[config.mk]
export PLATFORM = asap7
export DESIGN_NAME = axi4_lite_master_flat
export DESIGN_NICKNAME = d
export VERILOG_FILES = /design/src/rtl/axi4_lite_master_if.sv /design/src/rtl/axi4_lite_master.sv /design/src/flat_wrapper.sv
export SDC_FILE = /design/constraint.sdc
export NUM_CORES = 1
export LEC_CHECK = 0
export CORE_ASPECT_RATIO = 0.75
export CORE_MARGIN = 1
export CORE_UTILIZATION = 50
export CORNER = BC
export DETAILED_ROUTE_END_ITERATION = 16
export DONT_BUFFER_PORTS = 1
export PLACE_DENSITY = 0.67
export REMOVE_ABC_BUFFERS = 1
export SLEW_MARGIN = 20
export SYNTH_ARGS = -nofsm -noshare
export SYNTH_HDL_FRONTEND = slang
export SYNTH_SLANG_ARGS = --single-unit
export TNS_END_PERCENT = 5
[constraint.sdc]
# times in ps, capacitances in fF
create_clock -name ACLK -period 260 [get_ports ACLK]
set_clock_uncertainty 15 [all_clocks]
set_input_delay 0 -clock ACLK [delete_from_list [all_inputs] [get_ports ACLK]]
set_output_delay 0 -clock ACLK [all_outputs]
set_load 2 [all_outputs]
[src/rtl/axi4_lite_master_if.sv]
// AXI4-Lite bus bundle (AW, W, B, AR, R) between one master and one register slave.
interface axi4_lite_master_if #(
  parameter int ADDR_W = 32,
  parameter int DATA_W = 32
);
  logic [ADDR_W-1:0]   AWADDR;
  logic                AWVALID;
  logic                AWREADY;
  logic [DATA_W-1:0]   WDATA;
  logic [DATA_W/8-1:0] WSTRB;
  logic                WVALID;
  logic                WREADY;
  logic [1:0]          BRESP;
  logic                BVALID;
  logic                BREADY;
  logic [ADDR_W-1:0]   ARADDR;
  logic                ARVALID;
  logic                ARREADY;
  logic [DATA_W-1:0]   RDATA;
  logic [1:0]          RRESP;
  logic                RVALID;
  logic                RREADY;

  modport master (
    output AWADDR, AWVALID, WDATA, WSTRB, WVALID, BREADY, ARADDR, ARVALID, RREADY,
    input  AWREADY, WREADY, BRESP, BVALID, ARREADY, RDATA, RRESP, RVALID
  );

  modport slave (
    input  AWADDR, AWVALID, WDATA, WSTRB, WVALID, BREADY, ARADDR, ARVALID, RREADY,
    output AWREADY, WREADY, BRESP, BVALID, ARREADY, RDATA, RRESP, RVALID
  );
endinterface

[src/rtl/axi4_lite_master.sv]
// Single-outstanding AXI4-Lite master: one command in, one AXI transaction, one response pulse out.
// Optional per-wait watchdog (rsp_resp=2'b11 on expiry) enabled by defining AXI_MASTER_TIMEOUT_EN.
module axi4_lite_master #(
  parameter int  ADDR_W         = 32,
  parameter int  DATA_W         = 32,
  parameter int  TIMEOUT_CYCLES = 256,
  localparam int STRB_W         = DATA_W / 8
) (
  input  logic                ACLK,
  input  logic                ARESET,
  input  logic                cmd_valid,
  output logic                cmd_ready,
  input  logic                cmd_we,
  input  logic [ADDR_W-1:0]   cmd_addr,
  input  logic [DATA_W-1:0]   cmd_wdata,
  input  logic [STRB_W-1:0]   cmd_wstrb,
  output logic                rsp_valid,
  output logic [DATA_W-1:0]   rsp_rdata,
  output logic [1:0]          rsp_resp,
  axi4_lite_master_if.master  axi
);

  typedef enum logic [2:0] {IDLE, WR, WR_RESP, RD, RD_DATA, RESP} state_e;

  state_e              state_q, state_d;
  logic                awvalid_q, awvalid_d;
  logic                wvalid_q, wvalid_d;
  logic                bready_q, bready_d;
  logic                arvalid_q, arvalid_d;
  logic                rready_q, rready_d;
  logic                cmd_ready_q, cmd_ready_d;
  logic                rsp_valid_q, rsp_valid_d;
  logic [DATA_W-1:0]   rsp_rdata_q, rsp_rdata_d;
  logic [1:0]          rsp_resp_q, rsp_resp_d;
  logic [ADDR_W-1:0]   addr_q, addr_d;
  logic [DATA_W-1:0]   wdata_q, wdata_d;
  logic [STRB_W-1:0]   wstrb_q, wstrb_d;
  logic                timeout_hit;

  if (TIMEOUT_CYCLES < 1) begin : g_bad_timeout
    $error("TIMEOUT_CYCLES must be at least 1");
  end

`ifdef AXI_MASTER_TIMEOUT_EN
  localparam int CNT_W = $clog2(TIMEOUT_CYCLES + 1);

  logic [CNT_W-1:0] cnt_q, cnt_d;
  logic             waiting, any_hs;

  // Counter restarts on any handshake so a partially completed write gets a fresh window.
  always_comb begin
    waiting     = state_q inside {WR, WR_RESP, RD, RD_DATA};
    any_hs      = (awvalid_q && axi.AWREADY) || (wvalid_q && axi.WREADY) ||
                  (bready_q && axi.BVALID) || (arvalid_q && axi.ARREADY) ||
                  (rready_q && axi.RVALID);
    timeout_hit = waiting && !any_hs && (cnt_q == CNT_W'(TIMEOUT_CYCLES - 1));
    cnt_d       = (!waiting || any_hs || (state_d != state_q)) ? '0 : cnt_q + 1'b1;
  end

  always_ff @(posedge ACLK) begin
    if (ARESET) cnt_q <= '0;
    else        cnt_q <= cnt_d;
  end
`else
  assign timeout_hit = 1'b0;
`endif

  always_comb begin
    state_d     = state_q;
    awvalid_d   = awvalid_q;
    wvalid_d    = wvalid_q;
    bready_d    = bready_q;
    arvalid_d   = arvalid_q;
    rready_d    = rready_q;
    rsp_rdata_d = rsp_rdata_q;
    rsp_resp_d  = rsp_resp_q;
    addr_d      = addr_q;
    wdata_d     = wdata_q;
    wstrb_d     = wstrb_q;

    case (state_q)
      IDLE: begin
        if (cmd_valid && cmd_ready_q) begin
          addr_d  = cmd_addr;
          wdata_d = cmd_wdata;
          wstrb_d = cmd_wstrb;
          if (cmd_we) begin
            state_d   = WR;
            awvalid_d = 1'b1;
            wvalid_d  = 1'b1;
          end else begin
            state_d   = RD;
            arvalid_d = 1'b1;
          end
        end
      end
      WR: begin
        if (awvalid_q && axi.AWREADY) awvalid_d = 1'b0;
        if (wvalid_q && axi.WREADY)   wvalid_d  = 1'b0;
        if (!awvalid_d && !wvalid_d) begin
          state_d  = WR_RESP;
          bready_d = 1'b1;
        end
      end
      WR_RESP: begin
        if (axi.BVALID && bready_q) begin
          rsp_resp_d  = axi.BRESP;
          rsp_rdata_d = '0;
          bready_d    = 1'b0;
          state_d     = RESP;
        end
      end
      RD: begin
        if (arvalid_q && axi.ARREADY) begin
          arvalid_d = 1'b0;
          rready_d  = 1'b1;
          state_d   = RD_DATA;
        end
      end
      RD_DATA: begin
        if (axi.RVALID && rready_q) begin
          rsp_rdata_d = axi.RDATA;
          rsp_resp_d  = axi.RRESP;
          rready_d    = 1'b0;
          state_d     = RESP;
        end
      end
      RESP:    state_d = IDLE;
      default: state_d = IDLE;
    endcase

    if (timeout_hit) begin
      awvalid_d   = 1'b0;
      wvalid_d    = 1'b0;
      bready_d    = 1'b0;
      arvalid_d   = 1'b0;
      rready_d    = 1'b0;
      rsp_resp_d  = 2'b11;
      rsp_rdata_d = '0;
      state_d     = RESP;
    end

    // Both flags are registered views of the next state, so they line up with state_q.
    cmd_ready_d = (state_d == IDLE);
    rsp_valid_d = (state_d == RESP);
  end

  always_ff @(posedge ACLK) begin
    if (ARESET) begin
      state_q     <= IDLE;
      awvalid_q   <= 1'b0;
      wvalid_q    <= 1'b0;
      bready_q    <= 1'b0;
      arvalid_q   <= 1'b0;
      rready_q    <= 1'b0;
      cmd_ready_q <= 1'b0;
      rsp_valid_q <= 1'b0;
      rsp_rdata_q <= '0;
      rsp_resp_q  <= '0;
      addr_q      <= '0;
      wdata_q     <= '0;
      wstrb_q     <= '0;
    end else begin
      state_q     <= state_d;
      awvalid_q   <= awvalid_d;
      wvalid_q    <= wvalid_d;
      bready_q    <= bready_d;
      arvalid_q   <= arvalid_d;
      rready_q    <= rready_d;
      cmd_ready_q <= cmd_ready_d;
      rsp_valid_q <= rsp_valid_d;
      rsp_rdata_q <= rsp_rdata_d;
      rsp_resp_q  <= rsp_resp_d;
      addr_q      <= addr_d;
      wdata_q     <= wdata_d;
      wstrb_q     <= wstrb_d;
    end
  end

  assign cmd_ready   = cmd_ready_q;
  assign rsp_valid   = rsp_valid_q;
  assign rsp_rdata   = rsp_rdata_q;
  assign rsp_resp    = rsp_resp_q;
  assign axi.AWADDR  = addr_q;
  assign axi.AWVALID = awvalid_q;
  assign axi.WDATA   = wdata_q;
  assign axi.WSTRB   = wstrb_q;
  assign axi.WVALID  = wvalid_q;
  assign axi.BREADY  = bready_q;
  assign axi.ARADDR  = addr_q;
  assign axi.ARVALID = arvalid_q;
  assign axi.RREADY  = rready_q;

endmodule

[src/flat_wrapper.sv]
// flat-port wrapper written by rule: the top's interface ports become plain ports
module axi4_lite_master_flat 
#(
  parameter int  ADDR_W         = 32,
  parameter int  DATA_W         = 32,
  parameter int  TIMEOUT_CYCLES = 256,
  localparam int STRB_W         = DATA_W / 8
)
  (ACLK, ARESET, cmd_valid, cmd_ready, cmd_we, cmd_addr, cmd_wdata, cmd_wstrb, rsp_valid, rsp_rdata, rsp_resp, axi_AWADDR, axi_AWVALID, axi_WDATA, axi_WSTRB, axi_WVALID, axi_BREADY, axi_ARADDR, axi_ARVALID, axi_RREADY, axi_AWREADY, axi_WREADY, axi_BRESP, axi_BVALID, axi_ARREADY, axi_RDATA, axi_RRESP, axi_RVALID);
  axi4_lite_master_if #(.ADDR_W(ADDR_W), .DATA_W(DATA_W)) axi_i ();
  input  logic ACLK;
  input  logic ARESET;
  input  logic cmd_valid;
  output logic cmd_ready;
  input  logic cmd_we;
  input  logic [ADDR_W-1:0] cmd_addr;
  input  logic [DATA_W-1:0] cmd_wdata;
  input  logic [STRB_W-1:0] cmd_wstrb;
  output logic rsp_valid;
  output logic [DATA_W-1:0] rsp_rdata;
  output logic [1:0] rsp_resp;
  output wire logic [$bits(axi_i.AWADDR)-1:0] axi_AWADDR;
  output wire logic [$bits(axi_i.AWVALID)-1:0] axi_AWVALID;
  output wire logic [$bits(axi_i.WDATA)-1:0] axi_WDATA;
  output wire logic [$bits(axi_i.WSTRB)-1:0] axi_WSTRB;
  output wire logic [$bits(axi_i.WVALID)-1:0] axi_WVALID;
  output wire logic [$bits(axi_i.BREADY)-1:0] axi_BREADY;
  output wire logic [$bits(axi_i.ARADDR)-1:0] axi_ARADDR;
  output wire logic [$bits(axi_i.ARVALID)-1:0] axi_ARVALID;
  output wire logic [$bits(axi_i.RREADY)-1:0] axi_RREADY;
  input wire logic [$bits(axi_i.AWREADY)-1:0] axi_AWREADY;
  input wire logic [$bits(axi_i.WREADY)-1:0] axi_WREADY;
  input wire logic [$bits(axi_i.BRESP)-1:0] axi_BRESP;
  input wire logic [$bits(axi_i.BVALID)-1:0] axi_BVALID;
  input wire logic [$bits(axi_i.ARREADY)-1:0] axi_ARREADY;
  input wire logic [$bits(axi_i.RDATA)-1:0] axi_RDATA;
  input wire logic [$bits(axi_i.RRESP)-1:0] axi_RRESP;
  input wire logic [$bits(axi_i.RVALID)-1:0] axi_RVALID;
  assign axi_AWADDR = axi_i.AWADDR;
  assign axi_AWVALID = axi_i.AWVALID;
  assign axi_WDATA = axi_i.WDATA;
  assign axi_WSTRB = axi_i.WSTRB;
  assign axi_WVALID = axi_i.WVALID;
  assign axi_BREADY = axi_i.BREADY;
  assign axi_ARADDR = axi_i.ARADDR;
  assign axi_ARVALID = axi_i.ARVALID;
  assign axi_RREADY = axi_i.RREADY;
  assign axi_i.AWREADY = axi_AWREADY;
  assign axi_i.WREADY = axi_WREADY;
  assign axi_i.BRESP = axi_BRESP;
  assign axi_i.BVALID = axi_BVALID;
  assign axi_i.ARREADY = axi_ARREADY;
  assign axi_i.RDATA = axi_RDATA;
  assign axi_i.RRESP = axi_RRESP;
  assign axi_i.RVALID = axi_RVALID;
  axi4_lite_master #(.ADDR_W(ADDR_W), .DATA_W(DATA_W), .TIMEOUT_CYCLES(TIMEOUT_CYCLES)) u_core (.ACLK(ACLK), .ARESET(ARESET), .cmd_valid(cmd_valid), .cmd_ready(cmd_ready), .cmd_we(cmd_we), .cmd_addr(cmd_addr), .cmd_wdata(cmd_wdata), .cmd_wstrb(cmd_wstrb), .rsp_valid(rsp_valid), .rsp_rdata(rsp_rdata), .rsp_resp(rsp_resp), .axi(axi_i));
endmodule
==> impl_metrics.ini, run 1 <==
[outcome]
status = complete, but fails checks
violations = hold timing, setup timing

[routing]
avgRoutedWirePerCell_um = 2.05
viasPerCell = 6.79
drtIter0Drc = 151
m3_wirelength_um = 710
dr_wl_m4_um = 239
totalWireLength_mm = 1.59
drc = 0
vias = 5286
wl_m2_um = 524
dr.pass1.iters = 4
ant_nets = 0

[sta]
setup_ws_ps = -25.2
setup_tns_ps = -243
relSlewSlack_pct = 36.6
min_period_ps = 285
finalCritPeriodShare_pct = 110
slew_viol_final = 0
final_hold_viol_count = 112
setup_viol = 22
fmax_mhz = 3510
holdWs_ps = -47.8
tightest_slew_ps = 203

[clock_network]
clockBufferDepth = 2
cts_tree = done
cts-root-buf = BUFx4
cts_made_buffers = 9
cts_sinks = 112
path_clk_slew_ps = 24
clock_latency_ps = 50
cts_max_level = 3

[place]
place_congestion = 0.566
hpwl_um = 928
io_buffers = 0

[logic_synthesis]
avgSynthCellArea_um2 = 0.129
synth_area_leaders = DFFHQNx1 50%, OA211x2 12%, NAND2x1 10%
yosys.area.top_type = DFFHQNx1
synth.distinct_cells = 26
yosysSeqAreaShare_pct = 49.5
synth_cells = 512
synth_area_um2 = 65.9
synth_top_area_share_pct = 49.5
yosysWarnings = 1
ys_seq_elements = 112

[worst_setup_path]
crit_required_ps = 288
cp_max_fo = 138
crit_type = reg2reg
cp-start-kind = register
critPathCaptureType = register
arrival_ps = 314

[floorplanning]
fp.dieW_um = 15.3
dieArea_um2 = 182
start_util_pct = 51.3
ioPinCount = 254
rows = 36
die_h_um = 11.9
coreArea_um2 = 129

[power]
ir_drop_uv = 6600
power_density_nw_per_um2 = 19900
leakage_nw = 50.2

[final_layout]
drive_gt1_share_pct = 50.6
syn2layout_area_growth_pct = 26.6
diodes = 0
final_util_pct = 64.9
fin_nets = 814

[hold_path]
hold_class = in2reg

[grt]
gr-total-overflow = 0
grt.total_usage_pct = 9.14
grt_pass1_wl_mm = 2.12
grt_pass1_vias = 4387
grt_max_degree = 139

[job]
drv_cap = 0
[logic make-up (layout without fill, tap and decap cells)]
family / count (synthesis) / after routing / share of synthesized area (%)
flops: 112 / 112 / 49.5
compound gates: 120 / 120 / 21.7
buf+inv: 183 / 377 / 15.7
simple gates: 97 / 97 / 13.1
[registers in the layout, indices dropped and copies added (netlist names)]
register,count
u_core.axi.RREADY,1
u_core.axi.ARVALID,1
u_core.axi.BREADY,1
u_core.axi.ARADDR,32
u_core.axi.WVALID,1
u_core.rsp_rdata,32
u_core.rsp_valid,1
u_core.rsp_resp,2
u_core.axi.AWVALID,1
u_core.state_q,3
u_core.axi.WSTRB,4
u_core.axi.WDATA,32
u_core.cmd_ready,1
[routing by layer]
metal / share of wire [%] / up-vias / GRT usage (%)
M3: 45 / 480 / 15.7
M4: 15 / 156 / 6.15
M5: 7.3 / 0 / 3.81
M6: 0 / 0 / 0
M2: 33 / 2635 / 19.8
M7: 0 / - / 0
M1: - / 2015 / -
[repair_timing]
item | in CTS | in global routing
setup buffers | 0 | 1
gates resized for setup | 0 | 3
hold buffers | 108 | 131
endpoints found under the hold margin | 112 | 112
endpoints found under the setup margin | 0 | 27
[worst paths after layout]
| check | startpoint | end | slack [ps] | depth (start not counted) |
|---|---|---|---|---|
| max | u_core.state_q[0] | u_core.axi.WDATA[22] | -25 | 6 |
| min | cmd_wstrb[1] | u_core.axi.WSTRB[1] | -48 | 2 |
| max reg2reg | u_core.state_q[0] | u_core.axi.WDATA[22] | -25 | 6 |
| min reg2reg | u_core.rsp_resp[0] | u_core.rsp_resp[0] | 28 | 1 |
[final cells by class]
cell class,instances,area (um^2)
repair buffers,245,18.4
inverters,116,5.10
flip-flops and latches,112,32.7
well taps,72,2.10
clock inverters,5,0.977
multi-input cells,217,23.0
clock buffers,11,1.27
fillers,567,45.1
[cells in the mapped netlist, drive strengths merged]
| master | n |
|---|---|
| OAI21 | 1 |
| NOR2 | 5 |
| AO21 | 4 |
| OA22 | 1 |
| NAND2 | 75 |
| OR5 | 1 |
| AOI21 | 3 |
| AND2 | 4 |
| AND3 | 3 |
| OAI22 | 1 |
| OA211 | 70 |
| AND4 | 1 |
| INV | 116 |
| DFFHQN | 112 |
| OA21 | 4 |
| AOI211 | 2 |
| AOI221 | 2 |
| OR2 | 1 |
| OR4 | 4 |
| BUF | 67 |
| OR3 | 3 |
| AO32 | 32 |
[power breakdown]
| part | total (mW) | internal (mW) | switching [mW] |
|---|---|---|---|
| logic | 0.469 | 0.235 | 0.234 |
| registers | 0.826 | 0.771 | 0.0556 |
| clock network | 0.369 | 0.137 | 0.232 |
[through the flow]
stage	std cells	hold WS, ps	power (mW)	worst slack [ps]	instance area, um^2
global route	778	-52.0	1.71	-15.6	83.5
global placement	522	-19.3	1.19	13.0	63.7
finish	778	-47.8	1.67	-25.2	83.5
detailed placement	522	-18.9	1.20	9.14	63.7
CTS	646	-60.9	1.60	13.8	73.8
floorplan	445	-20.3	1.25	-281	60.7
[placed cells by master (no fill, tap or decap), types with 2 or more instances in the layout]
| cell | n |
|---|---|
| AOI221x1 | 2 |
| OA211x2 | 70 |
| NOR2x1 | 5 |
| BUFx4 | 9 |
| BUFx3 | 4 |
| AND2x2 | 4 |
| INVx1 | 114 |
| OA21x2 | 4 |
| AO32x2 | 8 |
| AOI21x1 | 3 |
| NAND2x1 | 74 |
| INVx6 | 2 |
| AO32x1 | 24 |
| AND3x1 | 3 |
| BUFx2 | 239 |
| DFFHQNx1 | 110 |
| OR4x1 | 3 |
| DFFHQNx2 | 2 |
| OR3x1 | 3 |
| AO21x1 | 3 |
| INVx2 | 2 |
| AOI211x1 | 2 |
[critical path: stages, from the launching register on]
cell	delay [ps]
DFFHQNx2	54
NAND2x1	13
OR4x2	38
BUFx24	28
NAND2x1	28
OA211x2	23
BUFx2	14
No activity file was read; power rests on OpenSTA's default activity.
==> run 2, diff against run 1 <==
- CORE_UTILIZATION: 50 -> 55
- PLACE_DENSITY: 0.67 -> 0.72
==> run 2 against run 1 <==
The flow finishes with violations (hold timing). Sequential power hardly changed. Via count is 2.8% higher. Sequential share of layout area is 0.33 points lower. Total power is 0.79% lower. Non-clock buffer count is 4 higher. Largest cell class unchanged. Global-route usage is 0.89 points higher. Highest routed layer unchanged. Largest power group unchanged.
==> impl_metrics.ini, run 2 (synthesized netlist as in run 1, its figures left out) <==
[outcome]
status = complete, but fails checks
violations = hold timing

[floorplanning]
coreArea_um2 = 116
ioPinCount = 254
dieArea_um2 = 168
fp.dieW_um = 14.6
die_h_um = 11.5
rows = 34
start_util_pct = 57.1

[power]
power_density_nw_per_um2 = 19600
leakage_nw = 49.8
ir_drop_uv = 5430

[routing]
wl_m2_um = 527
vias = 5434
viasPerCell = 6.98
dr.pass1.iters = 4
m3_wirelength_um = 753
avgRoutedWirePerCell_um = 2.13
dr_wl_m4_um = 262
drc = 0
totalWireLength_mm = 1.66
ant_nets = 0
drtIter0Drc = 121

[clock_network]
clock_latency_ps = 51
ctsResizeCount = 0
cts_max_level = 3
clockBufferDepth = 2
path_clk_slew_ps = 28
hold_buffers = 109
cts_made_buffers = 9
cts-root-buf = BUFx4
cts_tree = done
cts_setup_buffers = 0
cts_sinks = 112

[worst_setup_path]
worstReg2RegStart = u_core.state_q[0]
crit_type = reg2reg
cp-start-kind = register
crit_start = u_core.state_q[0]
crit_path_cell_trace = NAND2x1, OR4x1, OA211x2, AO21x2, AO32x2
cp_max_fo = 34
critPathCaptureType = register
crit_required_ps = 297
crit_path_top_delay_cell = DFFHQNx1
arrival_ps = 292
r2r_slack_ps = 5
slowest_delay_ps = 57

[sta]
final_hold_viol_count = 112
tightest_slew_ps = 101
setup_viol = 0
holdWs_ps = -48.3
slew_viol_final = 0
min_period_ps = 255
fmax_mhz = 3920
grt_setup_unrepaired = false
setup_ws_ps = 4.69
relSlewSlack_pct = 68.3
finalCritPeriodShare_pct = 98.2

[place]
place_congestion = 0.579
dpl.cell_count = 523
hpwl_um = 962
io_buffers = 0
dp_slack_ps = 10.1

[final_layout]
layout_commonest_cell = BUFx2
final_cells = 778
regArea_um2 = 32.7
syn2layout_area_growth_pct = 27.6
diodes = 0
fillerInstances = 478
multi_input_area_um2 = 22.9
fin_nets = 818
final_cell_mix = 239 x BUFx2, 114 x INVx1, 112 x DFFHQNx1, 75 x NAND2x1, 70 x OA211x2
drive_gt1_share_pct = 50.4

[grt]
grt_pass1_wl_mm = 2.19
grt.total_usage_pct = 10.0
grt_max_degree = 65
gr-total-overflow = 0
grt_pass1_vias = 4541

[hold_path]
hold_class = in2reg
min_from = cmd_wdata[20]

[job]
drv_cap = 0
[run 2: cell types whose count changed in the layout (fill, tap and decap cells not counted), sizes merged]
cell / previous run / this run
INV: 119 / 117
CKINVDC: 2 / 6
BUF: 256 / 258
[run 2: critical path: cells and delay by family (launching register included)]
| kind | cells | cell delay [ps] |
|---|---|---|
| and+or+nand+nor | 2 | 48 |
| DFF | 1 | 57 |
| AOI/OAI and AO/OA | 3 | 124 |
[run 2: final timing paths]
| check | endpoint | cells past startpoint |
|---|---|---|
| max | u_core.rsp_rdata[20] | 5 |
| max reg2reg | u_core.rsp_rdata[20] | 5 |
| min reg2reg | u_core.rsp_resp[1] | 1 |
| min | u_core.axi.WDATA[20] | 2 |
[run 2: power breakdown]
part	leakage [nW]	internal [mW]	switching (mW)
logic	30.0	0.216	0.234
clock network	1.48	0.117	0.259
registers	18.3	0.771	0.0551
total	49.8	1.10	0.548
[run 2: layout make-up]
type / count / share of cell area, %
Clock inverter: 7 / 2.44
Tap cell: 68 / 2.36
Inverter: 116 / 6.06
Clock buffer: 9 / 1.09
Timing Repair Buffer: 249 / 22.0
Sequential cell: 112 / 38.8
Multi-Input combinational cell: 217 / 27.3
[run 2: metrics by stage]
step / hold WS [ps] / utilization (%) / power (mW) / instance area, um^2 / TNS [ps]
after floorplan: -20.3 / - / 1.25 / 60.7 / -26207
after global placement: -19.2 / 55.2 / 1.19 / 63.7 / 0
after detailed placement: -19.1 / 55.2 / 1.19 / 63.7 / 0
after CTS: -60.1 / 64.6 / 1.59 / 74.7 / 0
after global routing: -52.0 / 72.8 / 1.70 / 84.1 / 0
final: -48.3 / 72.8 / 1.65 / 84.1 / 0
[run 2: layer usage]
layer	GRT usage (%)	up-vias	share of wire, %
M3	17.5	538	45
M2	21.3	2718	32
M1	-	2023	-
M5	4.71	0	6.9
M7	0	-	0
M6	0	0	0
M4	6.46	155	16
==> run 3, diff against run 2 <==
==> constraint.sdc (replaced) <==
# times in ps, capacitances in fF
create_clock -name ACLK -period 260 [get_ports ACLK]
set_clock_uncertainty 15 [all_clocks]
set_input_delay 52 -clock ACLK [delete_from_list [all_inputs] [get_ports ACLK]]
set_output_delay 52 -clock ACLK [all_outputs]
set_load 2 [all_outputs]
==> run 3 against run 2 <==
The flow now finishes without violations. Cell count decreased by 13%. Maximum frequency grew 4.7%. Register-to-register slack improved by 11 ps. Global-route usage barely moved. Critical path depth grew 1. First-iteration DRC count is 9.1% lower. Flip-flop and latch count unchanged. Total power decreased by 2.1%. Combinational power is 14% lower. Sequential share of layout area grew 3.9 points. Setup slack improved by 11 ps. Largest cell class unchanged. Largest power group unchanged.
==> impl_metrics.ini, run 3 (synthesized netlist as in run 1, its figures left out) <==
[grt]
grt_pass1_vias = 4494
gr-total-overflow = 0
grt_pass1_wl_mm = 2.18
grt.total_usage_pct = 9.99
grt_max_degree = 50

[worst_setup_path]
crit_start = u_core.state_q[0]
timing.critical_path.to = u_core.rsp_rdata[30]
arrival_ps = 281
cp_max_fo = 17
crit_required_ps = 297
worst-r2r-cell-count = 6
crit_type = reg2reg
worstReg2RegStart = u_core.state_q[0]
r2r_slack_ps = 16
critPathCaptureType = register
reg2reg_to = u_core.rsp_rdata[30]
cp-start-kind = register

[clock_network]
cts_sinks = 112
cts_made_buffers = 9
clock_latency_ps = 50
cts_tree = done
cts_max_level = 3
cts_setup_buffers = 0
cts-root-buf = BUFx4
clockBufferDepth = 2
path_clk_slew_ps = 23

[routing]
viasPerCell = 7.15
ant_nets = 0
avgRoutedWirePerCell_um = 2.16
totalWireLength_mm = 1.47
dr.pass1.iters = 4
vias = 4865
drc = 0
drtIter0Drc = 110

[final_layout]
fillerInstances = 514
fin_nets = 721
diodes = 0
drive_gt1_share_pct = 42.5
syn2layout_area_growth_pct = 16.0
final_util_pct = 66.2
final_cell_mix = 140 x BUFx2, 114 x INVx1, 112 x DFFHQNx1, 75 x NAND2x1, 70 x OA211x2
layout_commonest_cell = BUFx2

[power]
leakage_nw = 46.3
power_density_nw_per_um2 = 21200
ir_drop_uv = 5160
fin_total_pwr_mw = 1.62

[sta]
relSlewSlack_pct = 80.2
finalCritPeriodShare_pct = 93.8
slew_viol_final = 0
fmax_mhz = 4100
final_hold_viol_count = 0
min_period_ps = 244
setup_viol = 0
tightest_slew_ps = 63.3
grt_setup_unrepaired = false

[floorplanning]
coreArea_um2 = 116
rows = 34
start_util_pct = 57.1
dieArea_um2 = 168
ioPinCount = 254
die_h_um = 11.5
fp.dieW_um = 14.6

[outcome]
status = finished, final reports clean

[hold_path]
hold_class = in2reg
min_from = axi_AWREADY

[place]
place_congestion = 0.575
io_buffers = 0
hpwl_um = 973

[job]
drv_cap = 0
==> run 3: timing repair <==
item,4_1_cts,5_1_grt
hold buffers,109,31
setup endpoints to repair,0,26
hold endpoints to repair,109,31
gates resized for setup,0,1
==> run 3: worst min path at each step <==
| stage | to | slack [ps] | cells past startpoint |
|---|---|---|---|
| floorplan | u_core.rsp_resp[0] | 25 | 1 |
| global placement | u_core.rsp_resp[0] | 27 | 1 |
| CTS | u_core.axi.WDATA[6] | -7 | 1 |
| global route | u_core.axi.ARADDR[21] | 0.4 | 2 |
| finish | u_core.axi.BREADY | 2 | 3 |
| detailed placement | u_core.rsp_resp[1] | 27 | 1 |
==> run 3: power by group <==
group          switching [mW]  internal [mW]
registers              0.0549          0.770
logic                   0.216          0.170
clock network           0.225          0.182
==> run 3: layout make-up <==
| cell class | count | area, um^2 | area share (%) |
|---|---|---|---|
| sequential | 112 | 32.7 | 42.7 |
| multi-input combinational | 218 | 23.1 | 30.1 |
| timing repair buffer | 151 | 11.4 | 14.9 |
| inverter | 116 | 5.10 | 6.67 |
| tap | 68 | 1.98 | 2.59 |
| clock buffer | 12 | 1.71 | 2.23 |
| clock inverter | 3 | 0.569 | 0.744 |
==> run 3: per-layer routing <==
layer	vias to the layer above	global-route usage, %	routed length [um]
M1	1830	-	-
M3	498	17.1	618
M7	-	0	0
M5	0	4.85	104
M4	146	6.41	254
M2	2391	21.4	490
M6	0	0	0
==> run 3: critical path: stages, from the launching register on <==
cell	delay (ps)
DFFHQNx1	57
NAND2x1	13
OR4x1	34
OA211x2	40
AO21x2	34
AO32x1	32
BUFx2	15
==> run 3: stage by stage <==
stage	std cells	cell area (um^2)	TNS, ps	worst slack (ps)	hold WS, ps
floorplan	445	60.7	-26207	-281	25.3
global placement	524	63.9	0	13.8	27.1
detailed placement	524	63.9	0	9.55	27.4
CTS	648	74.1	0	2.58	-7.27
global route	680	76.5	0	10.7	0.381
finish	680	76.5	0	16.1	2.38
